## config.mk

```make
export PLATFORM = asap7
export DESIGN_NAME = mc_ctrl_fsm
export DESIGN_NICKNAME = d
export VERILOG_FILES = /design/src/rtl/mc_ctrl_fsm.sv
export SDC_FILE = /design/constraint.sdc
export NUM_CORES = 1
export LEC_CHECK = 0
export ABC_CLOCK_PERIOD_IN_PS = 420
export BUFFER_PORTS_ARGS = -buffer_cell BUFx2_ASAP7_75t_R
export CAP_MARGIN = 20
export CORE_MARGIN = 3
export CORE_UTILIZATION = 30
export CORNER = TC
export CTS_CLUSTER_DIAMETER = 50
export DETAILED_ROUTE_END_ITERATION = 6
export GPL_ROUTABILITY_DRIVEN = 1
export SLEW_MARGIN = 20
export SYNTH_ARGS = -nofsm -noshare
export SYNTH_HDL_FRONTEND = slang
export SYNTH_SLANG_ARGS = --single-unit
```

## constraint.sdc

```tcl
# times in ps, capacitances in fF
create_clock -name clk -period 420 [get_ports clk]
set_input_delay 84 -clock clk [delete_from_list [all_inputs] [get_ports clk]]
set_output_delay 84 -clock clk [all_outputs]
set_load 1 [all_outputs]
```

## src/rtl/mc_ctrl_fsm.sv

```systemverilog
// mc_ctrl_fsm: multicycle RISC-V control unit with memory wait/timeout, trap state and retire counter.
// Optional feature macro: BRANCH_BNE_EN (adds BNE decode on opcode 1100011, funct3=001).
module mc_ctrl_fsm #(
  parameter int MEM_TIMEOUT = 16,
  parameter int CNT_W       = 32
) (
  input  logic             clk,
  input  logic             rst_n,
  input  logic [31:0]      instr,
  input  logic             zero,
  input  logic             dMemAck,
  output logic [3:0]       ALUCtrl,
  output logic             ALUSrc,
  output logic             MemtoReg,
  output logic             RegWrite,
  output logic             MemRead,
  output logic             MemWrite,
  output logic             loadPC,
  output logic             PCSrc,
  output logic [2:0]       current_state,
  output logic             trap,
  output logic [1:0]       trap_cause,
  output logic [CNT_W-1:0] retired
);

  localparam int WAIT_W = (MEM_TIMEOUT < 1) ? 1 : $clog2(MEM_TIMEOUT + 1);
  localparam logic [WAIT_W-1:0] TIMEOUT_V = WAIT_W'(MEM_TIMEOUT);

  typedef enum logic [2:0] {
    S_IF = 3'b000, S_ID = 3'b001, S_EX = 3'b010,
    S_MEM = 3'b011, S_WB = 3'b100, S_TRAP = 3'b101
  } state_t;

  typedef enum logic [2:0] {
    C_LW = 3'd0, C_SW = 3'd1, C_R = 3'd2, C_I = 3'd3, C_BR = 3'd4
  } class_t;

  state_t            r_state, w_next;
  logic [31:0]       r_ir;
  logic [WAIT_W-1:0] r_wait;
  logic [CNT_W-1:0]  r_retired;
  logic [1:0]        r_cause;
  logic [3:0]        r_alu_ctrl;
  logic              r_alu_src, r_mem_to_reg;

  class_t      w_class;
  logic        w_illegal, w_alu_src, w_bne;
  logic [3:0]  w_alu;
  logic [6:0]  w_opcode, w_funct7;
  logic [2:0]  w_funct3;
  logic        w_unused_ir;

  assign w_opcode    = r_ir[6:0];
  assign w_funct3    = r_ir[14:12];
  assign w_funct7    = r_ir[31:25];
  assign w_unused_ir = ^{r_ir[24:15], r_ir[11:7]};

  // Instruction decode from the latched IR: class, ALU op, immediate select, legality
  always_comb begin
    w_class   = C_R;
    w_illegal = 1'b0;
    w_alu     = 4'b0010;
    w_alu_src = 1'b0;
    w_bne     = 1'b0;
    case (w_opcode)
      7'b0000011: begin w_class = C_LW; w_alu_src = 1'b1; end
      7'b0100011: begin w_class = C_SW; w_alu_src = 1'b1; end
      7'b0110011: begin
        w_class = C_R;
        case ({w_funct7, w_funct3})
          {7'b0000000, 3'b000}: w_alu = 4'b0010;
          {7'b0100000, 3'b000}: w_alu = 4'b0110;
          {7'b0000000, 3'b111}: w_alu = 4'b0000;
          {7'b0000000, 3'b110}: w_alu = 4'b0001;
          {7'b0000000, 3'b001}: w_alu = 4'b1001;
          {7'b0000000, 3'b101}: w_alu = 4'b1000;
          {7'b0100000, 3'b101}: w_alu = 4'b1010;
          {7'b0000000, 3'b010}: w_alu = 4'b0100;
          {7'b0000000, 3'b100}: w_alu = 4'b0101;
          default:              w_illegal = 1'b1;
        endcase
      end
      7'b0010011: begin
        w_class   = C_I;
        w_alu_src = 1'b1;
        case (w_funct3)
          3'b000: w_alu = 4'b0010;
          3'b010: w_alu = 4'b0100;
          3'b100: w_alu = 4'b0101;
          3'b110: w_alu = 4'b0001;
          3'b111: w_alu = 4'b0000;
          3'b001: begin
            if (w_funct7 == 7'b0000000) w_alu = 4'b1001;
            else                        w_illegal = 1'b1;
          end
          3'b101: begin
            if (w_funct7 == 7'b0000000)      w_alu = 4'b1000;
            else if (w_funct7 == 7'b0100000) w_alu = 4'b1010;
            else                             w_illegal = 1'b1;
          end
          default: w_illegal = 1'b1;
        endcase
      end
      7'b1100011: begin
        w_class = C_BR;
        w_alu   = 4'b0110;
`ifdef BRANCH_BNE_EN
        case (w_funct3)
          3'b000:  w_bne = 1'b0;
          3'b001:  w_bne = 1'b1;
          default: w_illegal = 1'b1;
        endcase
`else
        w_bne = 1'b0;
`endif
      end
      default: w_illegal = 1'b1;
    endcase
  end

  // Next-state selection and Moore strobes
  always_comb begin
    w_next   = r_state;
    loadPC   = 1'b0;
    PCSrc    = 1'b0;
    MemRead  = 1'b0;
    MemWrite = 1'b0;
    RegWrite = 1'b0;
    case (r_state)
      S_IF: w_next = S_ID;
      S_ID: begin
        if (w_illegal) w_next = S_TRAP;
        else           w_next = S_EX;
      end
      S_EX: begin
        case (w_class)
          C_LW, C_SW: w_next = S_MEM;
          C_BR: begin
            w_next = S_IF;
            loadPC = 1'b1;
            PCSrc  = zero ^ w_bne;
          end
          default: w_next = S_WB;
        endcase
      end
      S_MEM: begin
        MemRead  = (w_class == C_LW);
        MemWrite = (w_class == C_SW);
        // Ack takes priority over an expiring wait counter
        if (dMemAck)                                       w_next = S_WB;
        else if ((MEM_TIMEOUT != 0) && (r_wait == TIMEOUT_V)) w_next = S_TRAP;
        else                                               w_next = S_MEM;
      end
      S_WB: begin
        w_next   = S_IF;
        loadPC   = 1'b1;
        RegWrite = (w_class != C_SW);
      end
      S_TRAP:  w_next = S_TRAP;
      default: w_next = S_IF;
    endcase
  end

  // State, IR, wait/retire counters, trap cause and the EX-stable datapath controls
  always_ff @(posedge clk or negedge rst_n) begin
    if (!rst_n) begin
      r_state      <= S_IF;
      r_ir         <= 32'h0000_0000;
      r_wait       <= '0;
      r_retired    <= '0;
      r_cause      <= 2'b00;
      r_alu_ctrl   <= 4'b0000;
      r_alu_src    <= 1'b0;
      r_mem_to_reg <= 1'b0;
    end else begin
      r_state <= w_next;
      if (r_state == S_IF) r_ir <= instr;
      if (r_state != S_MEM)  r_wait <= '0;
      else if (!dMemAck)     r_wait <= r_wait + WAIT_W'(1);
      if ((r_state == S_WB) || ((r_state == S_EX) && (w_class == C_BR)))
        r_retired <= r_retired + CNT_W'(1);
      if ((w_next == S_TRAP) && (r_state != S_TRAP))
        r_cause <= (r_state == S_ID) ? 2'b01 : 2'b10;
      if ((r_state == S_ID) && (w_next == S_EX)) begin
        r_alu_ctrl   <= w_alu;
        r_alu_src    <= w_alu_src;
        r_mem_to_reg <= (w_class == C_LW);
      end else if ((w_next == S_IF) || (w_next == S_TRAP)) begin
        r_alu_ctrl   <= 4'b0000;
        r_alu_src    <= 1'b0;
        r_mem_to_reg <= 1'b0;
      end
    end
  end

  assign ALUCtrl       = r_alu_ctrl;
  assign ALUSrc        = r_alu_src;
  assign MemtoReg      = r_mem_to_reg;
  assign current_state = r_state;
  assign trap          = (r_state == S_TRAP);
  assign trap_cause    = r_cause;
  assign retired       = r_retired;

endmodule

```

==> results of run 1 <==
==> area by class of cell <==
type                            count  area, um^2
Tie cell                           65        2.84
Timing Repair Buffer               79        5.96
Fill cell                         843         101
Sequential cell                    65        24.6
Inverter                           55        2.43
Clock buffer                       15        2.06
Multi-Input combinational cell    206        22.4
Tap cell                           94        2.74
==> flip-flops by register name, indices dropped and copies added (netlist names) <==
signal         flops
ALUSrc             1
trap_cause         2
ALUCtrl            4
r_ir              17
retired           32
MemtoReg           1
r_wait             5
current_state      3
==> cells in the mapped netlist, types with 5 or more instances <==
cell	number
XNOR2x2	27
AO21x1	27
OR3x1	25
AND4x1	5
DFFASRHQNx1	65
INVx1	53
OA211x2	6
BUFx2	10
OR4x1	8
OAI21x1	7
NAND2x1	9
NOR2x1	24
AND3x1	14
AND2x2	14
==> report_power, final <==
part           leakage, nW  total [mW]  switching [mW]  internal (mW)
combinational         34.3       0.178          0.0845         0.0931
sequential            10.1       0.225          0.0474          0.177
clock                 2.71       0.155          0.0630         0.0918
total                 47.1       0.557           0.195          0.362
==> final timing paths <==
check	from	endpoint	slack [ps]	cells past startpoint
worst min register to register	trap_cause[1]$_DFFE_PN0P_	trap_cause[1]$_DFFE_PN0P_	58	1
worst min-delay path	instr[29]	r_ir[29]$_DFFE_PN0P_	40	2
worst max-delay path	retired[12]$_DFFE_PN0P_	retired[31]$_DFFE_PN0P_	23	7
max in group asynchronous	rst_n	retired[1]$_DFFE_PN0P_	334	2
worst max register to register	retired[12]$_DFFE_PN0P_	retired[31]$_DFFE_PN0P_	23	7
min in group asynchronous	rst_n	ALUCtrl[1]$_DFFE_PN0P_	44	2
==> per-stage QoR <==
stage	cell area [um^2]	power, mW	cells
floorplan	53.2	0.374	403
global placement	61.0	0.406	564
detailed placement	61.0	0.408	564
CTS	63.0	0.564	579
global route	63.0	0.583	579
finish	63.0	0.557	579
==> per-layer routing <==
| metal | GRT usage (%) | vias to the layer above | share of wire [%] |
|---|---|---|---|
| M1 | - | 1348 | - |
| M2 | 7.69 | 1953 | 38 |
| M3 | 6.94 | 153 | 45 |
| M4 | 2.69 | 53 | 12 |
| M5 | 1.44 | 0 | 4.6 |
| M6 | 0 | 0 | 0 |
| M7 | 0 | - | 0 |
==> cells by family after synthesis <==
group,Yosys count
AO/OA/AOI/OAI,59
adder cells (fa/ha/maj),1
other,1
AND/OR/NAND/NOR,116
flip-flops,65
buffers and inverters,67
XOR/XNOR,30
==> worst register-to-register path, delay by kind of cell, from the launching register on <==
family	cells	stage delay, ps
XOR/XNOR	1	14
flip-flops	1	67
AND/OR/NAND/NOR	6	298
==> impl_metrics.csv, run 1 <==
group,metric,value,unit
route,avgRoutedWirePerCell,1.92,um
clock_tree,path_clk_slew,21,ps
floorplanning,top_level_ports,85,
critical_path,cp_top_family,"simple AND/OR/NAND/NOR gates",
sta,hold_viol,0,
sta,setup_tns,0,ps
critical_path,crit_slowest_cell,"DFFASRHQNx1",
route,m3_length,505,um
pwr,powerDensity,8840,nW/um^2
sta,rsz0062_at_grt,"false",
finish,layout_commonest_cell,"BUFx2",
grt,grt_usage,3.81,%
logic_synthesis,syn-instance-count,339,
floorplanning,die_h,19.0,um
clock_tree,h-tree-depth,3,
clock_tree,cts_setup_buffers,0,
critical_path,crit_chain,"OR4x1 -> OR4x1 -> OR4x1 -> OR4x2 -> OR5x1 -> OR5x1 -> XNOR2x1",
route,route.m4.wl,130,um
floorplanning,dieArea,359,um^2
route,vias_per_cell,6.06,
finish,fin_util,38.5,%
logic_synthesis,ys_types,34,
grt,grt_start_max_net_pins,66,
clock_tree,cts_buffers,9,
clock_tree,cts_tree,"built",
route,ant_nets,0,
clock_tree,cts_hold_buf,0,
logic_synthesis,netlist_area,50.4,um^2
finish,area_growth,25.1,%
sta,finalCriticalPeriod,397,ps
logic_synthesis,ys.warnings.count,1,
logic_synthesis,synth_comb_area_leader,"simple AND/OR/NAND/NOR gates",
logic_synthesis,synth-xor-area-share,9.61,%
finish,fin_nets,517,
clock_tree,clk_latency,62,ps
pwr,peakVddDrop,1870,uV
status,status,"completed",
place,gp_congestion,0.522,
critical_path,crit_path_max_incr_delay,67,ps
clock_tree,cts_root_buf,"BUFx4",
critical_path,crit_buf_inv,0,
floorplanning,die_w,19.0,um
place,post-place-ws,22.1,ps
logic_synthesis,synth-simple-area-share,21.5,%
critical_path,startpoint_type,"register",
sta,holdWs,40.5,ps
place,dp_hpwl,872,um
logic_synthesis,ys_ff_latch,65,
finish,drive_above_1_share,32.6,%
route,vias,3507,
logic_synthesis,netlist_top_cells_area,"DFFASRHQNx1, XNOR2x2, AO21x1",
critical_path,cp_max_fo,3,
grt,first_global_vias,3286,
floorplanning,num_rows,47,
route,drc,0,
critical_path,worst_path_most_repeated_cell,"OR4x1",
logic_synthesis,synth.avg_cell_area,0.149,um^2
sta,slew_viol_final,0,
critical_path,arrival,441,ps
logic_synthesis,synth_compound_gate_area_share,13.0,%
route,drt_wl_total,1110,um
route,wl_m2,425,um
sta,finClkSkew,3.38,ps
clock_tree,clockBufferDepth,2,
pwr,power_leakage,47.1,nW
place,portBuffers,69,
sta,setup_viol,0,
flow_run,maxCapViolations,0,
logic_synthesis,synth-adder-area-share,0.260,%
logic_synthesis,synth-seq-area-share,48.9,%
finish,layout_common_cells,"BUFx2, DFFASRHQNx1, TIEHIx1, INVx1",
sta,tightest_slew,131,ps
sta,layout_setup_ws,23.3,ps
critical_path,worstSetupEndpointType,"register",
route,firstDrtPassIters,3,
sta,fin_crit_sh,94.5,%
sta,relSlewSlack,59.1,%
floorplanning,initial_core_util,30.8,%
logic_synthesis,async_flop_share,100,%
logic_synthesis,synth_top_area_cell,"DFFASRHQNx1",
floorplanning,core-area,164,um^2
min_path,min-delay-path-class,"primary input to register",
logic_synthesis,yosysTopAreaCellShare,48.9,%
grt,grt_pass1_wl,1740,um
finish,n_antenna_cell,0,
logic_synthesis,synth_flop_cell,"DFFASRHQNx1",
clock_tree,cts_sinks,65,
critical_path,critPathRequiredTime,464,ps
grt,overflow,0,
critical_path,setup.worst_path.class,"register to register",
route,drtIter0Drc,122,
clock_tree,ctsResizeCount,0,
sta,max_freq,2.52,GHz
Power figures use the tool's default switching activity.
==> inputs of run 2 (changes only) <==
--- a/config.mk
+++ b/config.mk
@@ -9,11 +9,12 @@
 export BUFFER_PORTS_ARGS = -buffer_cell BUFx2_ASAP7_75t_R
 export CAP_MARGIN = 20
 export CORE_MARGIN = 3
-export CORE_UTILIZATION = 30
+export CORE_UTILIZATION = 55
 export CORNER = TC
 export CTS_CLUSTER_DIAMETER = 50
 export DETAILED_ROUTE_END_ITERATION = 6
 export GPL_ROUTABILITY_DRIVEN = 1
+export PLACE_DENSITY = 0.81
 export SLEW_MARGIN = 20
 export SYNTH_ARGS = -nofsm -noshare
 export SYNTH_HDL_FRONTEND = slang
==> run 2 against run 1 <==
Effect of this change:
- design area fell by 1.9%
- critical endpoint is now retired[30]$_DFFE_PN0P_
- first-iteration DRC count fell by 34%
- register-to-register slack got worse by 7 ps
- critical path type unchanged
- final cell count fell by 4.3%
- critical path depth did not move
- clock power fell by 23%
- non-clock buffer count did not move
- worst hold slack got worse by 6.1 ps
- wire length fell by 8.5%
- worst setup slack got worse by 7.3 ps
==> impl_metrics.csv, run 2 (synthesized netlist as in run 1, its figures left out) <==
group,metric,value,unit
finish,largest_register_ff_count,32,
place,portBuffers,69,
critical_path,startpoint_type,"register",
floorplanning,num_rows,34,
critical_path,arrival,446,ps
route,vias_per_cell,6.37,
finish,layout_common_cells,"BUFx2, DFFASRHQNx1, TIEHIx1, INVx1",
place,gp_congestion,0.550,
sta,setup_tns,0,ps
floorplanning,die_w,15.6,um
critical_path,setup.worst_path.class,"register to register",
sta,rsz0062_at_grt,"false",
route,vias,3529,
floorplanning,die_h,15.6,um
sta,tightest_slew,143,ps
pwr,powerDensity,8430,nW/um^2
status,status,"completed",
finish,fillers,507,
clock_tree,path_clk_slew,34,ps
grt,grt_usage,5.10,%
min_path,min-delay-path-class,"primary input to register",
pwr,power_leakage,46.4,nW
grt,grt-busiest-layer,"M3",
finish,drive_above_1_share,32.7,%
sta,layout_setup_ws,16.0,ps
route,drtIter0Drc,81,
finish,n_antenna_cell,0,
place,dp_hpwl,823,um
route,firstDrtPassIters,4,
grt,grt.m2_usage,9.81,%
sta,setup_viol,0,
grt,overflow,0,
clock_tree,cts_tree,"built",
finish,fin_nets,517,
grt,grt_pass1_wl,1610,um
floorplanning,initial_core_util,57.8,%
critical_path,worstSetupEndpointType,"register",
sta,finClkSkew,6.97,ps
pwr,peakVddDrop,2740,uV
grt,grt_use_m4,3.51,%
finish,final_area,61.8,um^2
finish,layout_commonest_cell,"BUFx2",
route,avgRoutedWirePerCell,1.84,um
place,post-place-ws,21.9,ps
critical_path,critPathRequiredTime,462,ps
route,ant_nets,0,
sta,slew_viol_final,0,
grt,m3_usage,9.82,%
route,drt_wl_total,1020,um
finish,layout.cells.non_filler,554,
clock_tree,cts_sinks,65,
sta,holdWs,34.4,ps
flow_run,maxCapViolations,0,
clock_tree,cts_buffers,9,
grt,first_global_vias,3259,
clock_tree,cts_root_buf,"BUFx2",
grt,grt_start_max_net_pins,37,
sta,fin_crit_sh,96.2,%
place,place_area,60.3,um^2
floorplanning,top_level_ports,85,
clock_tree,cts_setup_buffers,0,
finish,fin_util,70.9,%
clock_tree,ctsResizeCount,0,
clock_tree,cts_hold_buf,0,
clock_tree,clockBufferDepth,2,
sta,relSlewSlack,55.4,%
clock_tree,clk_latency,64,ps
floorplanning,dieArea,242,um^2
sta,max_freq,2.48,GHz
floorplanning,core-area,87.2,um^2
sta,finalCriticalPeriod,404,ps
place,dp.cells,538,
clock_tree,h-tree-depth,3,
route,drc,0,
sta,hold_viol,0,
critical_path,cp_max_fo,4,
pwr,power,0.521,mW
finish,area_growth,22.7,%
run 2: critical path, stage by stage (launching register included):
cell and delay, ps:
DFFASRHQNx1 70, OR4x1 48, OR4x1 50, OR4x1 40, OR4x2 50, OR4x1 53
OR5x1 56, XNOR2x1 15
run 2: path summary, 6_finish.rpt:
check	startpoint	endpoint	slack, ps	cells past startpoint
setup / recovery	retired[12]$_DFFE_PN0P_	retired[30]$_DFFE_PN0P_	16	7
hold / removal	instr[31]	r_ir[31]$_DFFE_PN0P_	34	2
setup reg to reg	retired[12]$_DFFE_PN0P_	retired[30]$_DFFE_PN0P_	16	7
hold reg to reg	trap_cause[1]$_DFFE_PN0P_	trap_cause[1]$_DFFE_PN0P_	55	1
max in group asynchronous	rst_n	retired[30]$_DFFE_PN0P_	275	2
min in group asynchronous	rst_n	ALUCtrl[0]$_DFFE_PN0P_	34	1
run 2: final cells by class:
class	count	area (um^2)	area share (%)
Multi-Input combinational cell	206	22.4	36.2
Tap cell	68	1.98	3.21
Sequential cell	65	24.6	39.8
Tie cell	65	2.84	4.60
Clock inverter	3	0.262	0.424
Timing Repair Buffer	79	6.02	9.74
Clock buffer	13	1.28	2.07
Inverter	55	2.43	3.94
run 2: report_power, final:
group          leakage (nW)  switching [mW]  internal (mW)  total (mW)
combinational          34.5          0.0844         0.0932       0.178
clock                  1.77          0.0661         0.0530       0.119
sequential             10.1          0.0479          0.177       0.225
total                  46.4           0.198          0.323       0.521
run 2: metal layers:
| layer | wire length (um) | part of all wire, % |
|---|---|---|
| M6 | 0 | 0 |
| M7 | 0 | 0 |
| M3 | 475 | 47 |
| M5 | 46 | 4.5 |
| M4 | 147 | 14 |
| M2 | 348 | 34 |
==> inputs of run 3 (changes only) <==
--- a/config.mk
+++ b/config.mk
@@ -8,13 +8,15 @@
 export ABC_CLOCK_PERIOD_IN_PS = 420
 export BUFFER_PORTS_ARGS = -buffer_cell BUFx2_ASAP7_75t_R
 export CAP_MARGIN = 20
+export CELL_PAD_IN_SITES_DETAIL_PLACEMENT = 1
+export CELL_PAD_IN_SITES_GLOBAL_PLACEMENT = 2
 export CORE_MARGIN = 3
-export CORE_UTILIZATION = 55
+export CORE_UTILIZATION = 37
 export CORNER = TC
 export CTS_CLUSTER_DIAMETER = 50
 export DETAILED_ROUTE_END_ITERATION = 6
 export GPL_ROUTABILITY_DRIVEN = 1
-export PLACE_DENSITY = 0.81
+export PLACE_DENSITY_LB_ADDON = 0.1
 export SLEW_MARGIN = 20
 export SYNTH_ARGS = -nofsm -noshare
 export SYNTH_HDL_FRONTEND = slang
==> run 3 against run 2 <==
Effect of this change:
- die area up 29%
- non-clock buffer count did not move
- wire length up 10%
- total power grew 3.5%
- design area up 1.1%
- sequential power is essentially flat
- critical path type unchanged
- first-iteration DRC count fell by 22%
- core utilization decreased by 23 points
- clock skew shrank 3.0 ps
- critical path depth unchanged
- global-route usage shrank 0.62 points
==> impl_metrics.csv, run 3 (synthesized netlist as in run 1, its figures left out) <==
group,metric,value,unit
status,status,"completed",
route,avgRoutedWirePerCell,1.96,um
clock_tree,cts_sinks,65,
critical_path,crit_chain,"OR4x1 -> OR4x1 -> OR4x1 -> OR4x2 -> OR5x1 -> OR5x1 -> XNOR2x1",
finish,fillers,924,
clock_tree,cts_setup_buffers,0,
pwr,pwr-share-comb,32.9,%
sta,setup_tns,0,ps
sta,finClkSkew,3.93,ps
clock_tree,cts_buffers,9,
sta,rsz0062_at_grt,"false",
grt,first_global_vias,3291,
place,dp_hpwl,878,um
route,drc,0,
pwr,p_sw,0.199,mW
clock_tree,clk_latency,62,ps
place,post-place-ws,16.6,ps
place,gp_congestion,0.511,
sta,layout_setup_ws,18.4,ps
route,ant_nets,0,
floorplanning,core-area,132,um^2
route,vias,3421,
flow_run,maxCapViolations,0,
critical_path,startpoint_type,"register",
route,drtIter0Drc,63,
critical_path,worst_path_most_repeated_cell,"OR4x1",
finish,largest_register_ff_count,32,
finish,drive_above_1_share,32.7,%
pwr,powerDensity,8630,nW/um^2
grt,grt_usage,4.48,%
critical_path,cp_max_fo,3,
finish,fin_util,47.5,%
floorplanning,initial_core_util,38.3,%
route,vias_per_cell,6.00,
critical_path,arrival,446,ps
min_path,min-delay-path-class,"primary input to async pin",
clock_tree,cts_hold_buf,0,
floorplanning,dieArea,312,um^2
clock_tree,clockBufferDepth,2,
critical_path,setup.worst_path.class,"register to register",
floorplanning,num_rows,42,
route,drt_wl_total,1120,um
floorplanning,die_h,17.7,um
place,portBuffers,69,
finish,seq_area,24.6,um^2
sta,slew_viol_final,0,
finish,n_antenna_cell,0,
sta,holdWs,39.3,ps
clock_tree,cts_tree,"built",
pwr,clockPowerShare,25.5,%
sta,finalCriticalPeriod,402,ps
grt,grt_start_max_net_pins,66,
critical_path,crit_path_max_incr_delay,67,ps
pwr,power_leakage,46.6,nW
sta,setup_viol,0,
finish,multi_input_area,22.4,um^2
route,m3_length,503,um
route,firstDrtPassIters,2,
finish,fin_nets,517,
sta,fin_crit_sh,95.6,%
grt,overflow,0,
grt,grt_pass1_wl,1740,um
route,route.m4.wl,144,um
finish,layout_commonest_cell,"BUFx2",
clock_tree,h-tree-depth,3,
sta,hold_viol,0,
pwr,swShare,36.9,%
sta,max_freq,2.49,GHz
clock_tree,cts_root_buf,"BUFx4",
finish,layout_common_cells,"BUFx2, DFFASRHQNx1, TIEHIx1, INVx1",
critical_path,crit_slowest_cell,"DFFASRHQNx1",
clock_tree,ctsResizeCount,0,
pwr,peakVddDrop,2590,uV
critical_path,critPathRequiredTime,464,ps
sta,relSlewSlack,53.4,%
clock_tree,path_clk_slew,22,ps
floorplanning,top_level_ports,85,
pwr,p_seq_share,41.6,%
pwr,power.internal,0.340,mW
route,wl_m2,425,um
floorplanning,die_w,17.7,um
finish,area_growth,24.0,%
sta,tightest_slew,149,ps
critical_path,worstSetupEndpointType,"register",
==> run 3: cell types whose count changed in the layout (fill, tap and decap cells not counted) <==
cell	before	now
BUFx2	79	70
BUFx4	0	9
BUFx3	8	9
BUFx6f	2	1
==> run 3: cell type report <==
class | instances | share of cell area, %
repair buffers | 79 | 9.54
flip-flops and latches | 65 | 39.4
clock inverters | 3 | 0.420
tie cells | 65 | 4.55
multi-input cells | 206 | 35.8
well taps | 84 | 3.92
inverters | 55 | 3.90
clock buffers | 13 | 2.47
==> run 3: critical path: cells and delay by family, from the launching register on <==
kind,cells,cell delay [ps]
and+or+nand+nor,6,302
DFF,1,67
xor gates and xnor gates,1,14
==> run 3: routing by layer <==
metal | vias to the layer above | part of all wire [%] | track usage, %
M7 | - | 0 | 0
M6 | 0 | 0 | 0
M5 | 0 | 4.2 | 1.58
M4 | 50 | 13 | 3.28
M3 | 144 | 45 | 8.19
M2 | 1879 | 38 | 9.04
M1 | 1348 | - | -
==> run 3: power by group through the flow <==
stage | logic [mW] | clock network (mW) | registers [mW]
after detailed placement | 0.180 | 0 | 0.229
after global routing | 0.191 | 0.148 | 0.229
final | 0.177 | 0.137 | 0.225
after global placement | 0.178 | 0 | 0.229
after floorplan | 0.167 | 0 | 0.207
after CTS | 0.180 | 0.141 | 0.225
==> run 3: through the flow <==
stage	instance area, um^2	cells	power (mW)
2_1_floorplan	53.2	403	0.374
5_1_grt	62.5	570	0.568
4_1_cts	62.5	570	0.547
3_3_place_gp	60.7	554	0.407
6_report	62.5	570	0.540
3_5_place_dp	60.7	554	0.409
==> run 3: worst paths after layout <==
kind | from | end | slack [ps] | cells past startpoint
max in group asynchronous | rst_n | r_ir[5]$_DFFE_PN0P_ | 328 | 2
worst min register to register | trap_cause[1]$_DFFE_PN0P_ | trap_cause[1]$_DFFE_PN0P_ | 56 | 1
worst max-delay path | retired[12]$_DFFE_PN0P_ | retired[31]$_DFFE_PN0P_ | 18 | 7
worst min-delay path | rst_n | retired[13]$_DFFE_PN0P_ | 39 | 2
min in group clk | instr[25] | r_ir[25]$_DFFE_PN0P_ | 39 | 2
worst max register to register | retired[12]$_DFFE_PN0P_ | retired[31]$_DFFE_PN0P_ | 18 | 7
